File: src/rtl/cursor_position_pkg.sv
// Shared types for the canvas cursor: FSM states and the signed per-axis direction.
package cursor_pkg;

  typedef enum logic [1:0] {IDLE, DELAY, REPEAT} cursor_state_t;

  typedef struct packed {
    logic [1:0] dx;
    logic [1:0] dy;
  } dir_t;

  localparam dir_t DIR_IDLE = '{dx: 2'b00, dy: 2'b00};

  // Two's complement difference of a button pair: +1, -1, or 0 when both or neither are held.
  function automatic logic [1:0] dirOf(input logic pos, input logic neg);
    return (pos && !neg) ? 2'b01 : ((neg && !pos) ? 2'b11 : 2'b00);
  endfunction

endpackage

File: src/rtl/cursor_position_if.sv
// Button/load inputs and cursor outputs between input conditioning and the canvas.
interface cursor_position_if #(
  parameter int GRID_W = 64,
  parameter int GRID_H = 32
);
  localparam int XW = $clog2(GRID_W);
  localparam int YW = $clog2(GRID_H);

  logic          left, right, up, down;
  logic          wrap_en;
  logic          load;
  logic [XW-1:0] load_x;
  logic [YW-1:0] load_y;
  logic [XW-1:0] userX;
  logic [YW-1:0] userY;
  logic          moved;

  modport master (output left, right, up, down, wrap_en, load, load_x, load_y,
                  input  userX, userY, moved);
  modport slave  (input  left, right, up, down, wrap_en, load, load_x, load_y,
                  output userX, userY, moved);
endinterface

File: src/rtl/cursor_position_axis.sv
// One grid axis: applies a -1/0/+1 step with wrap or clamp at 0 and N-1.
module axis_stepper #(
  parameter int N = 64
) (
  input  logic [$clog2(N)-1:0] pos,
  input  logic [1:0]           d,
  input  logic                 wrap_en,
  output logic [$clog2(N)-1:0] next_pos,
  output logic                 changed
);
  localparam int W = $clog2(N);
  localparam logic [W:0]   MAX_EXT = (W+1)'(N - 1);
  localparam logic [W-1:0] MAX_POS = W'(N - 1);

  logic [W:0] inc;

  // Increment one bit wide so the overflow past N-1 is visible even when N is a power of two.
  always_comb begin
    next_pos = pos;
    inc      = {1'b0, pos} + 1'b1;
    case (d)
      2'b01:   next_pos = (inc > MAX_EXT) ? (wrap_en ? '0 : pos) : inc[W-1:0];
      2'b11:   next_pos = (pos == '0) ? (wrap_en ? MAX_POS : pos) : pos - 1'b1;
      default: next_pos = pos;
    endcase
  end

  assign changed = (next_pos != pos);

endmodule

File: src/rtl/cursor_position.sv
// Cursor register: button levels -> (x, y) with hold-to-repeat, wrap/clamp and direct load.
import cursor_pkg::*;

module cursor_position #(
  parameter int GRID_W       = 64,
  parameter int GRID_H       = 32,
  parameter int X_INIT       = 0,
  parameter int Y_INIT       = 0,
  parameter int REPEAT_DELAY = 1,
  parameter int REPEAT_RATE  = 1
) (
  input  logic              CLOCK_50,
  input  logic              reset,
  cursor_position_if.slave  bus
);
  localparam int XW = $clog2(GRID_W);
  localparam int YW = $clog2(GRID_H);
  localparam int CW = $clog2((REPEAT_DELAY > REPEAT_RATE) ? REPEAT_DELAY : REPEAT_RATE) + 1;
  localparam logic [XW-1:0] X_MAX    = XW'(GRID_W - 1);
  localparam logic [YW-1:0] Y_MAX    = YW'(GRID_H - 1);
  localparam logic [CW-1:0] CNT_DLY  = CW'(REPEAT_DELAY);
  localparam logic [CW-1:0] CNT_RATE = CW'(REPEAT_RATE);

  cursor_state_t curState, nextState;
  logic [CW-1:0] cnt, nextCnt;
  dir_t          curD, latD, nextLatD;
  logic          step;
  logic [XW-1:0] posX, stepX, loadX;
  logic [YW-1:0] posY, stepY, loadY;
  logic          xChanged, yChanged, movedQ;

  assign curD.dx = dirOf(bus.right, bus.left);
  assign curD.dy = dirOf(bus.down,  bus.up);

  axis_stepper #(.N(GRID_W)) xAxis (.pos(posX), .d(curD.dx), .wrap_en(bus.wrap_en),
                                    .next_pos(stepX), .changed(xChanged));
  axis_stepper #(.N(GRID_H)) yAxis (.pos(posY), .d(curD.dy), .wrap_en(bus.wrap_en),
                                    .next_pos(stepY), .changed(yChanged));

  assign loadX = (bus.load_x > X_MAX) ? X_MAX : bus.load_x;
  assign loadY = (bus.load_y > Y_MAX) ? Y_MAX : bus.load_y;

  always_comb begin
    nextState = curState;
    nextCnt   = cnt;
    nextLatD  = latD;
    step      = 1'b0;
    if (curD == DIR_IDLE) begin
      nextState = IDLE;
      nextCnt   = '0;
    end else begin
      case (curState)
        IDLE: begin
          step      = 1'b1;
          nextCnt   = CW'(1);
          nextState = DELAY;
        end
        DELAY, REPEAT: begin
          if (curD != latD) begin
            // A new direction mid-hold behaves like a fresh press.
            step      = 1'b1;
            nextCnt   = CW'(1);
            nextState = DELAY;
          end else if (cnt == ((curState == DELAY) ? CNT_DLY : CNT_RATE)) begin
            step      = 1'b1;
            nextCnt   = CW'(1);
            nextState = REPEAT;
          end else begin
            nextCnt   = cnt + CW'(1);
          end
        end
        default: nextState = IDLE;
      endcase
      if (step) nextLatD = curD;
    end
  end

  always_ff @(posedge CLOCK_50) begin
    if (reset) begin
      posX     <= XW'(X_INIT);
      posY     <= YW'(Y_INIT);
      movedQ   <= 1'b0;
      curState <= IDLE;
      cnt      <= '0;
      latD     <= DIR_IDLE;
    end else if (bus.load) begin
      // Load discards any step this edge and re-arms a held button as a new press.
      posX     <= loadX;
      posY     <= loadY;
      movedQ   <= (loadX != posX) || (loadY != posY);
      curState <= IDLE;
      cnt      <= '0;
      latD     <= DIR_IDLE;
    end else begin
      curState <= nextState;
      cnt      <= nextCnt;
      latD     <= nextLatD;
      movedQ   <= step && (xChanged || yChanged);
      if (step) begin
        posX <= stepX;
        posY <= stepY;
      end
    end
  end

  assign bus.userX = posX;
  assign bus.userY = posY;
  assign bus.moved = movedQ;

endmodule

File: src/flat_wrapper.sv
// flat-port wrapper written by rule: the top's interface ports become plain ports
module cursor_position_flat 
#(
  parameter int GRID_W       = 64,
  parameter int GRID_H       = 32,
  parameter int X_INIT       = 0,
  parameter int Y_INIT       = 0,
  parameter int REPEAT_DELAY = 1,
  parameter int REPEAT_RATE  = 1
)
  (CLOCK_50, reset, bus_left, bus_right, bus_up, bus_down, bus_wrap_en, bus_load, bus_load_x, bus_load_y, bus_userX, bus_userY, bus_moved);
  cursor_position_if #(.GRID_W(GRID_W), .GRID_H(GRID_H)) bus_i ();
  input  logic CLOCK_50;
  input  logic reset;
  input wire logic [$bits(bus_i.left)-1:0] bus_left;
  input wire logic [$bits(bus_i.right)-1:0] bus_right;
  input wire logic [$bits(bus_i.up)-1:0] bus_up;
  input wire logic [$bits(bus_i.down)-1:0] bus_down;
  input wire logic [$bits(bus_i.wrap_en)-1:0] bus_wrap_en;
  input wire logic [$bits(bus_i.load)-1:0] bus_load;
  input wire logic [$bits(bus_i.load_x)-1:0] bus_load_x;
  input wire logic [$bits(bus_i.load_y)-1:0] bus_load_y;
  output wire logic [$bits(bus_i.userX)-1:0] bus_userX;
  output wire logic [$bits(bus_i.userY)-1:0] bus_userY;
  output wire logic [$bits(bus_i.moved)-1:0] bus_moved;
  assign bus_i.left = bus_left;
  assign bus_i.right = bus_right;
  assign bus_i.up = bus_up;
  assign bus_i.down = bus_down;
  assign bus_i.wrap_en = bus_wrap_en;
  assign bus_i.load = bus_load;
  assign bus_i.load_x = bus_load_x;
  assign bus_i.load_y = bus_load_y;
  assign bus_userX = bus_i.userX;
  assign bus_userY = bus_i.userY;
  assign bus_moved = bus_i.moved;
  cursor_position #(.GRID_W(GRID_W), .GRID_H(GRID_H), .X_INIT(X_INIT), .Y_INIT(Y_INIT), .REPEAT_DELAY(REPEAT_DELAY), .REPEAT_RATE(REPEAT_RATE)) u_core (.CLOCK_50(CLOCK_50), .reset(reset), .bus(bus_i));
endmodule
File: config.mk
export PLATFORM = ihp-sg13g2
export DESIGN_NAME = cursor_position_flat
export DESIGN_NICKNAME = d
export VERILOG_FILES = /design/src/rtl/cursor_position_pkg.sv /design/src/rtl/cursor_position_if.sv /design/src/rtl/cursor_position_axis.sv /design/src/rtl/cursor_position.sv /design/src/flat_wrapper.sv
export SDC_FILE = /design/constraint.sdc
export NUM_CORES = 1
export LEC_CHECK = 0
export BUFFER_PORTS_ARGS = -buffer_cell sg13g2_buf_4
export CAP_MARGIN = 40
export CORE_UTILIZATION = 63
export DETAILED_ROUTE_END_ITERATION = 12
export HOLD_SLACK_MARGIN = 0.03
export PLACE_DENSITY = 0.88
export SLEW_MARGIN = 15
export SYNTH_ARGS = -nofsm -noshare
export SYNTH_HDL_FRONTEND = slang
export SYNTH_SLANG_ARGS = --single-unit
export TNS_END_PERCENT = 20
File: constraint.sdc
create_clock -name CLOCK_50 -period 2.05 [get_ports CLOCK_50]
set_input_delay 0.205 -clock CLOCK_50 [delete_from_list [all_inputs] [get_ports CLOCK_50]]
set_output_delay 0.205 -clock CLOCK_50 [all_outputs]
set_load 0.02 [all_outputs]
==> impl_metrics.csv, run 1 <==
group,metric,value,unit
logic_synthesis,syn_area,3150,µm²
critical_path,path_class,"reg -> reg",
die,coreArea,4770,µm²
detailed_routing,route.vias.total,1814,
die,die_width,106,µm
logic_synthesis,synth_compound_area_share,14.7,%
sta,fanout_violations,0,
sta,final.setup.tns,0,ns
die,placement_rows,18,
clocking,cts_hold_buffers,0,
grt,grt.overflow.total,0,
place,port_buffers,30,
grt,grt.total_usage,8.57,%
critical_path,worst_ep_required_time,2.08,ns
critical_path,path_max_fanout,7,
clocking,worstSkewPairLatency,0.19,ns
sta,hold_viol,0,
clocking,cts-resized-gates,0,
die,ioPinCount,31,
cells_and_area,area_delta_synth_final,18.8,%
power_and_ir_drop,powerDensity,259,nW/µm²
place,dpl.hpwl,5130,µm
logic_synthesis,yosysWarnings,1,
detailed_routing,ant_nets,0,
clocking,cts_setup_buffers,0,
hold_path,holdPathStages,3,
critical_path,reg2regPathDepth,6,
hold_path,hold_start,"bus_load_y[2]",
critical_path,arrival,1.44,ns
die,tap_cells,0,
cells_and_area,fin_util,78.5,%
detailed_routing,wl_per_cell,21.9,µm
sta,max_freq,705,MHz
critical_path,crit_path_end_kind,"register",
logic_synthesis,synth_comb_area_leader,"simple AND/OR/NAND/NOR gates",
grt,grt_pass1_vias,1858,
grt,grt_pass1_wl,10700,µm
clocking,numCtsBuffers,5,
critical_path,startpoint,"u_core.bus.userX[1]$_SDFFE_PP0P_",
sta,finalCriticalPeriod,1.42,ns
grt,antenna_found_initial,0,
critical_path,reg2reg_setup_slack,0.63,ns
detailed_routing,drtPass1Iterations,4,
die,die_h,106,µm
cells_and_area,layout-drive-gt1-share,14.1,%
clocking,cts_sinks,19,
flow_run,drv_cap,0,
critical_path,worstReg2RegStart,"u_core.bus.userX[1]$_SDFFE_PP0P_",
sta,skew,0.00437,ns
logic_synthesis,syn_area_per_cell,13.3,µm²
logic_synthesis,ys_seq_area_share,29.6,%
power_and_ir_drop,peakVddDrop,1420,µV
logic_synthesis,synth_xor_area_share,8.30,%
outcome,status,"complete, no violations",
sta,worst_pin_slew,0.347,ns
clocking,htreeDepth,2,
grt,grt_max_degree,9,
power_and_ir_drop,p_total,0.970,mW
logic_synthesis,synth-simple-area-share,38.4,%
clocking,cts_buffer_depth,2,
detailed_routing,viasPerCell,6.23,
critical_path,timing.rr.end,"u_core.bus.moved$_SDFF_PP0_",
power_and_ir_drop,leakagePower,84.1,nW
detailed_routing,drt_iter0_drc,174,
place,pre_cts_ws,0.501,ns
sta,setup_viol,0,
sta,setup_ws,0.632,ns
clocking,cts_tree,"built",
critical_path,start_kind,"register",
cells_and_area,num_antenna_cells,0,
die,dieArea,11200,µm²
sta,rsz0062_at_grt,"no",
logic_synthesis,synth_cell_types,34,
die,initial_core_util,66.1,%
clocking,clockRootBuffer,"buf_4",
cells_and_area,fin_nets,311,
logic_synthesis,synth.area.mux_share,1.73,%
sta,min_period_over_period,69.2,%
logic_synthesis,syn_inst,237,
hold_path,hold_class,"in -> reg",
clocking,clkSlewWorstSetupHoldPaths,0.04,ns
place,gp_congestion,0.515,
hold_path,holdPathEnd,"u_core.bus.userY[2]$_SDFFE_PP0P_",
detailed_routing,drc,0,
sta,finalMaxSlewViolations,0,
logic_synthesis,yosys_register_bits,19,
detailed_routing,drt-total-wl,6370,µm
sta,maxSlewHeadroom,86.2,%
final cells by class:
class                      instances  area (µm²)
inverter                          10        54.4
tie                               19         138
multi-input combinational        191        1990
clock buffer                       5        72.6
timing repair buffer              46         552
clock inverter                     1        5.44
fill                             228        1030
sequential                        19         931
critical path, stage by stage (launching register included):
cell and delay, ns:
dfrbpq_1 0.25, nor4_1 0.34, and4_1 0.29, nor3_1 0.08, nor2_1 0.07, nor3_1 0.05
nor4_1 0.18
stage by stage:
stage               hold slack, ns  area, µm²  instances
global route                 0.181       3740        291
floorplan                    0.290       3280        255
finish                       0.195       3740        291
global placement             0.313       3670        285
CTS                          0.188       3740        291
detailed placement           0.326       3670        285
report_power, final:
part	internal, mW	switching, mW
registers	0.533	0.0233
clock network	0.0910	0.0826
logic	0.108	0.133
total	0.732	0.239
cells by family after synthesis:
logic type | Yosys count
AOI/OAI and AO/OA | 44
muxes | 3
xor gates and xnor gates | 18
DFF | 19
and+or+nand+nor | 126
buffers and inverters | 26
other | 1
cells in the mapped netlist:
master	instances	area, µm²
nand2b_2	1	14.5
buf_2	2	18.1
and2_1	8	72.6
nand4_1	8	87.1
or4_1	3	43.5
nand2b_1	6	54.4
buf_8	2	47.2
or2_1	8	72.6
dfrbpq_1	19	931
a221oi_1	5	72.6
nand3b_1	3	38.1
and3_1	1	12.7
nor2_1	24	174
inv_1	10	54.4
a21o_1	4	50.8
tiehi	1	7.26
mux2_1	3	54.4
nor4_1	9	98.0
nor4_2	1	21.8
nand2_1	13	94.3
xnor2_1	18	261
and4_1	5	72.6
a21oi_1	12	109
o21ai_1	12	109
nand3_1	11	99.8
nor3_2	2	32.7
nor3_1	14	127
nand2_2	1	10.9
buf_1	10	72.6
a21oi_2	1	14.5
or3_1	3	38.1
a22oi_1	10	108
nor2b_1	5	45.4
buf_4	2	29.0
worst max path at each step:
stage | end | slack (ns) | cells past startpoint
final | u_core.bus.moved$_SDFF_PP0_ | 0.63 | 6
after detailed placement | u_core.bus.userY[2]$_SDFFE_PP0P_ | 0.50 | 8
after floorplan | u_core.bus.userY[2]$_SDFFE_PP0P_ | 0.86 | 7
after global placement | u_core.bus.userY[2]$_SDFFE_PP0P_ | 0.57 | 8
after global routing | u_core.bus.moved$_SDFF_PP0_ | 0.48 | 6
after CTS | u_core.bus.moved$_SDFF_PP0_ | 0.67 | 6
cell usage in the layout (no fill, tap or decap), types with 9 or more instances in the layout:
| master | n |
|---|---|
| a21oi_1 | 12 |
| a22oi_1 | 10 |
| buf_1 | 16 |
| buf_4 | 35 |
| dfrbpq_1 | 19 |
| inv_1 | 11 |
| nand2_1 | 13 |
| nand3_1 | 11 |
| nor2_1 | 24 |
| nor3_1 | 14 |
| nor4_1 | 9 |
| o21ai_1 | 12 |
| tiehi | 19 |
| xnor2_1 | 18 |
state kept, by name, indices dropped and copies added (netlist names):
register,cells
u_core.bus.userX,6
u_core.bus.userY,5
u_core.latD,4
u_core.curState,2
u_core.bus.moved,1
u_core.cnt,1
routing by layer:
metal	GRT usage (%)	wire length, µm	part of all wire, %	vias to the layer above
Metal5	0	29	0.46	-
Metal4	0	429	6.7	2
Metal3	12.8	2660	42	81
Metal2	22.8	3250	51	780
Metal1	-	-	-	951
No activity file was read; power rests on OpenSTA's default activity.
==> run 2: changes to the inputs <==
Settings changed: ABC_AREA set to 1, CORE_UTILIZATION 63 to 52, PLACE_DENSITY 0.88 to 0.77.
Clock period 2.05 ns to 1.2 ns, I/O delays scaled along.
==> impl_metrics.csv, run 2 <==
group,metric,value,unit
logic_synthesis,syn_area_per_cell,11.3,µm²
clocking,numCtsBuffers,5,
cells_and_area,area_delta_synth_final,33.5,%
sta,fanout_violations,0,
place,dpl.hpwl,5660,µm
critical_path,start_kind,"register",
logic_synthesis,synthFlopType,"dfrbpq_1",
detailed_routing,drc,0,
die,coreArea,5480,µm²
critical_path,worstReg2RegStart,"u_core.bus.userY[2]$_SDFFE_PP0P_",
detailed_routing,ant_nets,0,
die,die_width,112,µm
sta,hold_viol,0,
die,dieArea,12500,µm²
logic_synthesis,synth_comb_area_leader,"simple AND/OR/NAND/NOR gates",
detailed_routing,viasPerCell,5.66,
sta,skew,0.0114,ns
hold_path,holdPathEnd,"u_core.bus.userY[0]$_SDFFE_PP0P_",
detailed_routing,drtPass1Iterations,4,
cells_and_area,num_antenna_cells,0,
sta,finalMaxSlewViolations,0,
logic_synthesis,syn_inst,272,
logic_synthesis,yosysTopAreaCell,"dfrbpq_1",
power_and_ir_drop,peakVddDrop,5070,µV
sta,setup_viol,0,
die,initial_core_util,55.9,%
detailed_routing,drt-total-wl,7050,µm
clocking,cts_tree,"built",
clocking,cts_hold_buffers,0,
power_and_ir_drop,leakagePower,106,nW
die,tap_cells,0,
die,placement_rows,19,
cells_and_area,fin_util,74.7,%
clocking,clkSlewWorstSetupHoldPaths,0.05,ns
logic_synthesis,yosysMostFrequentCell,"nand2_1",
grt,grt_max_degree,9,
logic_synthesis,yosysWarnings,1,
cells_and_area,mostFrequentLayoutCell,"nand2_1",
place,gp_congestion,0.468,
grt,grt.overflow.total,0,
sta,rsz0062_at_grt,"yes",
grt,grt.total_usage,8.18,%
critical_path,reg2regPathDepth,10,
logic_synthesis,synth_xor_area_share,4.73,%
logic_synthesis,ys_seq_area_share,30.4,%
power_and_ir_drop,powerDensity,435,nW/µm²
critical_path,path_class,"reg -> reg",
clocking,worstSkewPairLatency,0.19,ns
critical_path,reg2reg_setup_slack,0.04,ns
logic_synthesis,synth_commonest_cells,"nand2_1 (53), nor2_1 (36), inv_1 (32), a21oi_1 (24), o21ai_1 (22)",
logic_synthesis,synth.area.mux_share,0,%
die,die_h,112,µm
detailed_routing,drt_iter0_drc,171,
sta,max_freq,859,MHz
critical_path,worst_ep_required_time,1.27,ns
clocking,cts_sinks,19,
clocking,htreeDepth,2,
logic_synthesis,synth_compound_area_share,16.6,%
sta,maxSlewHeadroom,90.2,%
hold_path,hold_class,"in -> reg",
critical_path,crit_path_end_kind,"register",
critical_path,arrival,1.23,ns
sta,min_period_over_period,97.0,%
cells_and_area,layout-drive-gt1-share,21.3,%
sta,worst_pin_slew,0.247,ns
critical_path,startpoint,"u_core.bus.userY[2]$_SDFFE_PP0P_",
detailed_routing,route.vias.total,2076,
detailed_routing,wl_per_cell,19.2,µm
hold_path,holdPathStages,2,
clocking,clockRootBuffer,"buf_4",
cells_and_area,fillCellCount,290,
flow_run,drv_cap,0,
place,port_buffers,30,
cells_and_area,most-common-layout-cells,"nand2_1 (49), buf_1 (40), buf_4 (36)",
logic_synthesis,yosys.area.top_type_share,30.4,%
hold_path,hold_start,"reset",
logic_synthesis,synthTopCellsByArea,"dfrbpq_1 (30%), nand2_1 (13%), nor2_1 (8.5%)",
logic_synthesis,synth_cell_types,25,
critical_path,path_max_fanout,4,
logic_synthesis,synth-simple-area-share,40.0,%
cells_and_area,multi_input_area,1950,µm²
grt,grt_pass1_vias,2033,
logic_synthesis,syn_area,3070,µm²
clocking,cts_buffer_depth,2,
die,ioPinCount,31,
grt,antenna_found_initial,0,
logic_synthesis,yosys_register_bits,19,
cells_and_area,fin_nets,387,
power_and_ir_drop,p_total,1.78,mW
cells_and_area,largest_reg_flops,6,
outcome,status,"complete, no violations",
cells_and_area,final-seq-area,942,µm²
grt,grt_pass1_wl,11600,µm
sta,finalCriticalPeriod,1.16,ns
critical_path,timing.rr.end,"u_core.bus.moved$_SDFF_PP0_",
[run 2: worst max path at each step]
| stage | cells past startpoint | to | slack (ns) |
|---|---|---|---|
| 6_report | 10 | u_core.bus.moved$_SDFF_PP0_ | 0.04 |
| 5_1_grt | 10 | u_core.bus.moved$_SDFF_PP0_ | -0.11 |
| 4_1_cts | 9 | u_core.bus.userX[5]$_SDFFE_PP0P_ | 0.009 |
| 3_5_place_dp | 12 | u_core.bus.userX[3]$_SDFFE_PP0P_ | -0.02 |
| 3_3_place_gp | 10 | u_core.bus.moved$_SDFF_PP0_ | 0.02 |
| 2_1_floorplan | 10 | u_core.bus.userX[0]$_SDFFE_PP0P_ | -0.004 |
[run 2: stage by stage]
stage                     cells  hold slack [ns]  setup TNS (ns)  setup WS, ns  cell area, µm²
after floorplan             290            0.173        -0.00609      -0.00417            3200
after global placement      353            0.273               0        0.0235            3870
after detailed placement    353            0.272         -0.0288       -0.0248            3870
after CTS                   359           0.0640               0       0.00902            3950
after global routing        367           0.0627          -0.441        -0.114            4090
final                       367           0.0724               0        0.0356            4090
[run 2: cell families (layout without fill, tap and decap cells)]
logic type,after synthesis,after routing
AOI/OAI and AO/OA,54,54
other,1,19
DFF,19,19
xor gates and xnor gates,10,10
and+or+nand+nor,148,148
buffers and inverters,40,117
[run 2: timing repair]
action | in CTS | in global routing
setup buffers | 0 | 8
endpoints found under the setup margin | 0 | 12
resized for setup | 0 | 24
[run 2: cell type report]
cell class                      instances  area share (%)
Inverter                               36            5.10
Tie cell                               19            3.37
Timing Repair Buffer                   75            19.0
Clock buffer                            5            1.77
Clock inverter                          1           0.133
Sequential cell                        19            23.0
Multi-Input combinational cell        212            47.7
[run 2: where the power goes]
group          internal, mW  switching [mW]
clock network         0.156           0.149
registers             0.917          0.0285
logic                 0.229           0.300
total                  1.30           0.478
[run 2: worst max-delay path, cell delays in order, from the launching register on]
cell and delay, ns:
dfrbpq_2 0.21, nor3_2 0.11, nand4_1 0.26, nand2_2 0.09, nand2_2 0.06, nand3_1 0.06
nand2_1 0.06, nand2_1 0.04, nand2_1 0.05, nor2b_1 0.06, nor2b_1 0.05
[run 2: routing by layer]
metal / global-route usage [%] / vias to the layer above / wire [µm]
Metal3: 12.5 / 71 / 2980
Metal4: 0.617 / 0 / 458
Metal5: 0 / - / 0
Metal1: - / 1080 / -
Metal2: 20.7 / 925 / 3610
==> run 3: changes to the inputs <==
Settings changed: ABC_AREA 1 to unset, CORE_UTILIZATION 52 to 53, HOLD_SLACK_MARGIN 0.03 to unset, PLACE_DENSITY 0.77 to 0.78, SETUP_SLACK_MARGIN set to 0.05.
==> impl_metrics.csv, run 3 (synthesis gave the netlist of run 1 again) <==
group,metric,value,unit
outcome,status,"complete, no violations",
power_and_ir_drop,clkPwrFrac,17.3,%
detailed_routing,ant_nets,0,
grt,grt.total_usage,8.10,%
sta,finalCriticalPeriod,1.13,ns
cells_and_area,largest_reg_flops,6,
sta,min_period_over_period,94.3,%
cells_and_area,layout-drive-gt1-share,18.7,%
die,placement_rows,20,
clocking,cts_hold_buffers,0,
die,initial_core_util,54.2,%
die,ioPinCount,31,
die,die_h,112,µm
critical_path,reg2regPathDepth,6,
critical_path,path_class,"reg -> reg",
detailed_routing,drtPass1Iterations,4,
hold_path,holdPathStages,3,
grt,grt_pass1_wl,11600,µm
critical_path,cpMostUsedCell,"and4_1",
grt,grt_max_degree,9,
clocking,numCtsBuffers,5,
sta,finalMaxSlewViolations,0,
cells_and_area,fin_util,71.3,%
hold_path,holdPathEnd,"u_core.bus.userY[2]$_SDFFE_PP0P_",
cells_and_area,final_cells,331,
hold_path,hold_start,"bus_load_y[2]",
detailed_routing,wl_per_cell,21.7,µm
detailed_routing,drc,0,
detailed_routing,drt_iter0_drc,130,
detailed_routing,viasPerCell,6.17,
cells_and_area,most-common-layout-cells,"buf_1 (48), buf_4 (36), nor2_1 (24)",
sta,max_freq,884,MHz
sta,hold_ws,0.123,ns
sta,setup_viol,0,
critical_path,worst_ep_required_time,1.25,ns
grt,grt_pass1_vias,1929,
power_and_ir_drop,power_frac_comb,28.9,%
clocking,clkSlewWorstSetupHoldPaths,0.04,ns
critical_path,path_cells,"nor4_2 > and4_1 > buf_1 > nor3_1 > and4_1 > nor4_1",
cells_and_area,area_delta_synth_final,31.5,%
power_and_ir_drop,leakagePower,122,nW
clocking,cts_sinks,19,
cells_and_area,fillCellCount,309,
die,dieArea,12600,µm²
power_and_ir_drop,switching_share,25.5,%
cells_and_area,fin_nets,351,
critical_path,critPathSlowestCell,"and4_1",
grt,antenna_found_initial,0,
place,port_buffers,30,
power_and_ir_drop,peakVddDrop,3500,µV
critical_path,reg2reg_setup_slack,0.07,ns
critical_path,path_max_fanout,3,
critical_path,start_kind,"register",
sta,hold_viol,0,
power_and_ir_drop,p_seq_share,53.8,%
flow_run,drv_cap,0,
sta,worst_pin_slew,0.242,ns
die,coreArea,5810,µm²
die,tap_cells,0,
hold_path,hold_class,"in -> reg",
detailed_routing,drt-total-wl,7190,µm
critical_path,arrival,1.18,ns
critical_path,timing.rr.end,"u_core.bus.userX[3]$_SDFFE_PP0P_",
cells_and_area,mostFrequentLayoutCell,"buf_1",
cells_and_area,num_antenna_cells,0,
sta,fanout_violations,0,
detailed_routing,route.vias.total,2042,
clocking,cts_tree,"built",
place,place_inst,317,
clocking,htreeDepth,2,
critical_path,crit_path_end_kind,"register",
sta,final.setup.tns,0,ns
die,die_width,112,µm
critical_path,cpPeakStageDelay,0.22,ns
power_and_ir_drop,powerDensity,422,nW/µm²
clocking,worstSkewPairLatency,0.19,ns
place,dpl.hpwl,5650,µm
place,gp_congestion,0.485,
sta,rsz0062_at_grt,"yes",
power_and_ir_drop,netSwitchingPower,0.445,mW
clocking,clockRootBuffer,"buf_4",
clocking,cts_buffer_depth,2,
sta,maxSlewHeadroom,90.4,%
power_and_ir_drop,p_int,1.30,mW
critical_path,worstReg2RegStart,"u_core.bus.userX[0]$_SDFFE_PP0P_",
power_and_ir_drop,p_total,1.75,mW
sta,skew,0.00417,ns
grt,grt.overflow.total,0,
## run 3: cell type report
cell class,instances,area (µm²),share of cell area (%)
Multi-Input combinational cell,191,2060,49.6
Sequential cell,19,940,22.7
Timing Repair Buffer,86,876,21.2
Tie cell,19,138,3.33
Clock buffer,5,72.6,1.75
Inverter,10,54.4,1.31
Clock inverter,1,5.44,0.131
## run 3: worst max-delay path by stage
stage / from / end / cells past startpoint / slack [ns]
2_1_floorplan: u_core.bus.userX[0]$_SDFFE_PP0P_ / u_core.bus.userX[0]$_SDFFE_PP0P_ / 7 / 0.05
3_3_place_gp: u_core.bus.userX[0]$_SDFFE_PP0P_ / u_core.bus.moved$_SDFF_PP0_ / 6 / 0.01
3_5_place_dp: bus_up / u_core.bus.userX[1]$_SDFFE_PP0P_ / 8 / -0.02
4_1_cts: u_core.bus.userX[0]$_SDFFE_PP0P_ / u_core.bus.userX[3]$_SDFFE_PP0P_ / 6 / 0.05
5_1_grt: u_core.bus.userX[0]$_SDFFE_PP0P_ / u_core.bus.moved$_SDFF_PP0_ / 6 / 0.006
6_report: u_core.bus.userX[0]$_SDFFE_PP0P_ / u_core.bus.userX[3]$_SDFFE_PP0P_ / 6 / 0.07
## run 3: metrics by stage
step | worst slack (ns) | cell area [µm²]
6_report | 0.0684 | 4140
5_1_grt | 0.00619 | 4140
4_1_cts | 0.0489 | 4020
3_5_place_dp | -0.0156 | 3920
3_3_place_gp | 0.0122 | 3920
2_1_floorplan | 0.0543 | 3290
## run 3: power groups by stage
stage                     sequential [mW]  combinational [mW]  clock (mW)
after floorplan                     0.962               0.273           0
after global placement              0.945               0.462           0
after detailed placement            0.946               0.467           0
after CTS                           0.937               0.474       0.312
after global routing                0.943               0.553       0.336
final                               0.940               0.505       0.302
## run 3: critical path, delay by kind of cell (launching register included)
kind	cells	cell delay, ns
and+or+nand+nor	5	0.68
DFF	1	0.19
buffers and inverters	1	0.11
## run 3: routing by layer
metal	share of wire, %	routed length (µm)	global-route usage (%)
Metal4	5.7	413	0.116
Metal3	43	3070	12.4
Metal5	0	0	0
Metal2	52	3710	21.0
## run 3: repair_timing
item                                    CTS  global route
gates cloned                              0             0
pin swaps                                 1            13
resized for setup                         2            17
endpoints found under the setup margin    4            12
setup buffers                             1             7
endpoints found under the hold margin     0             0
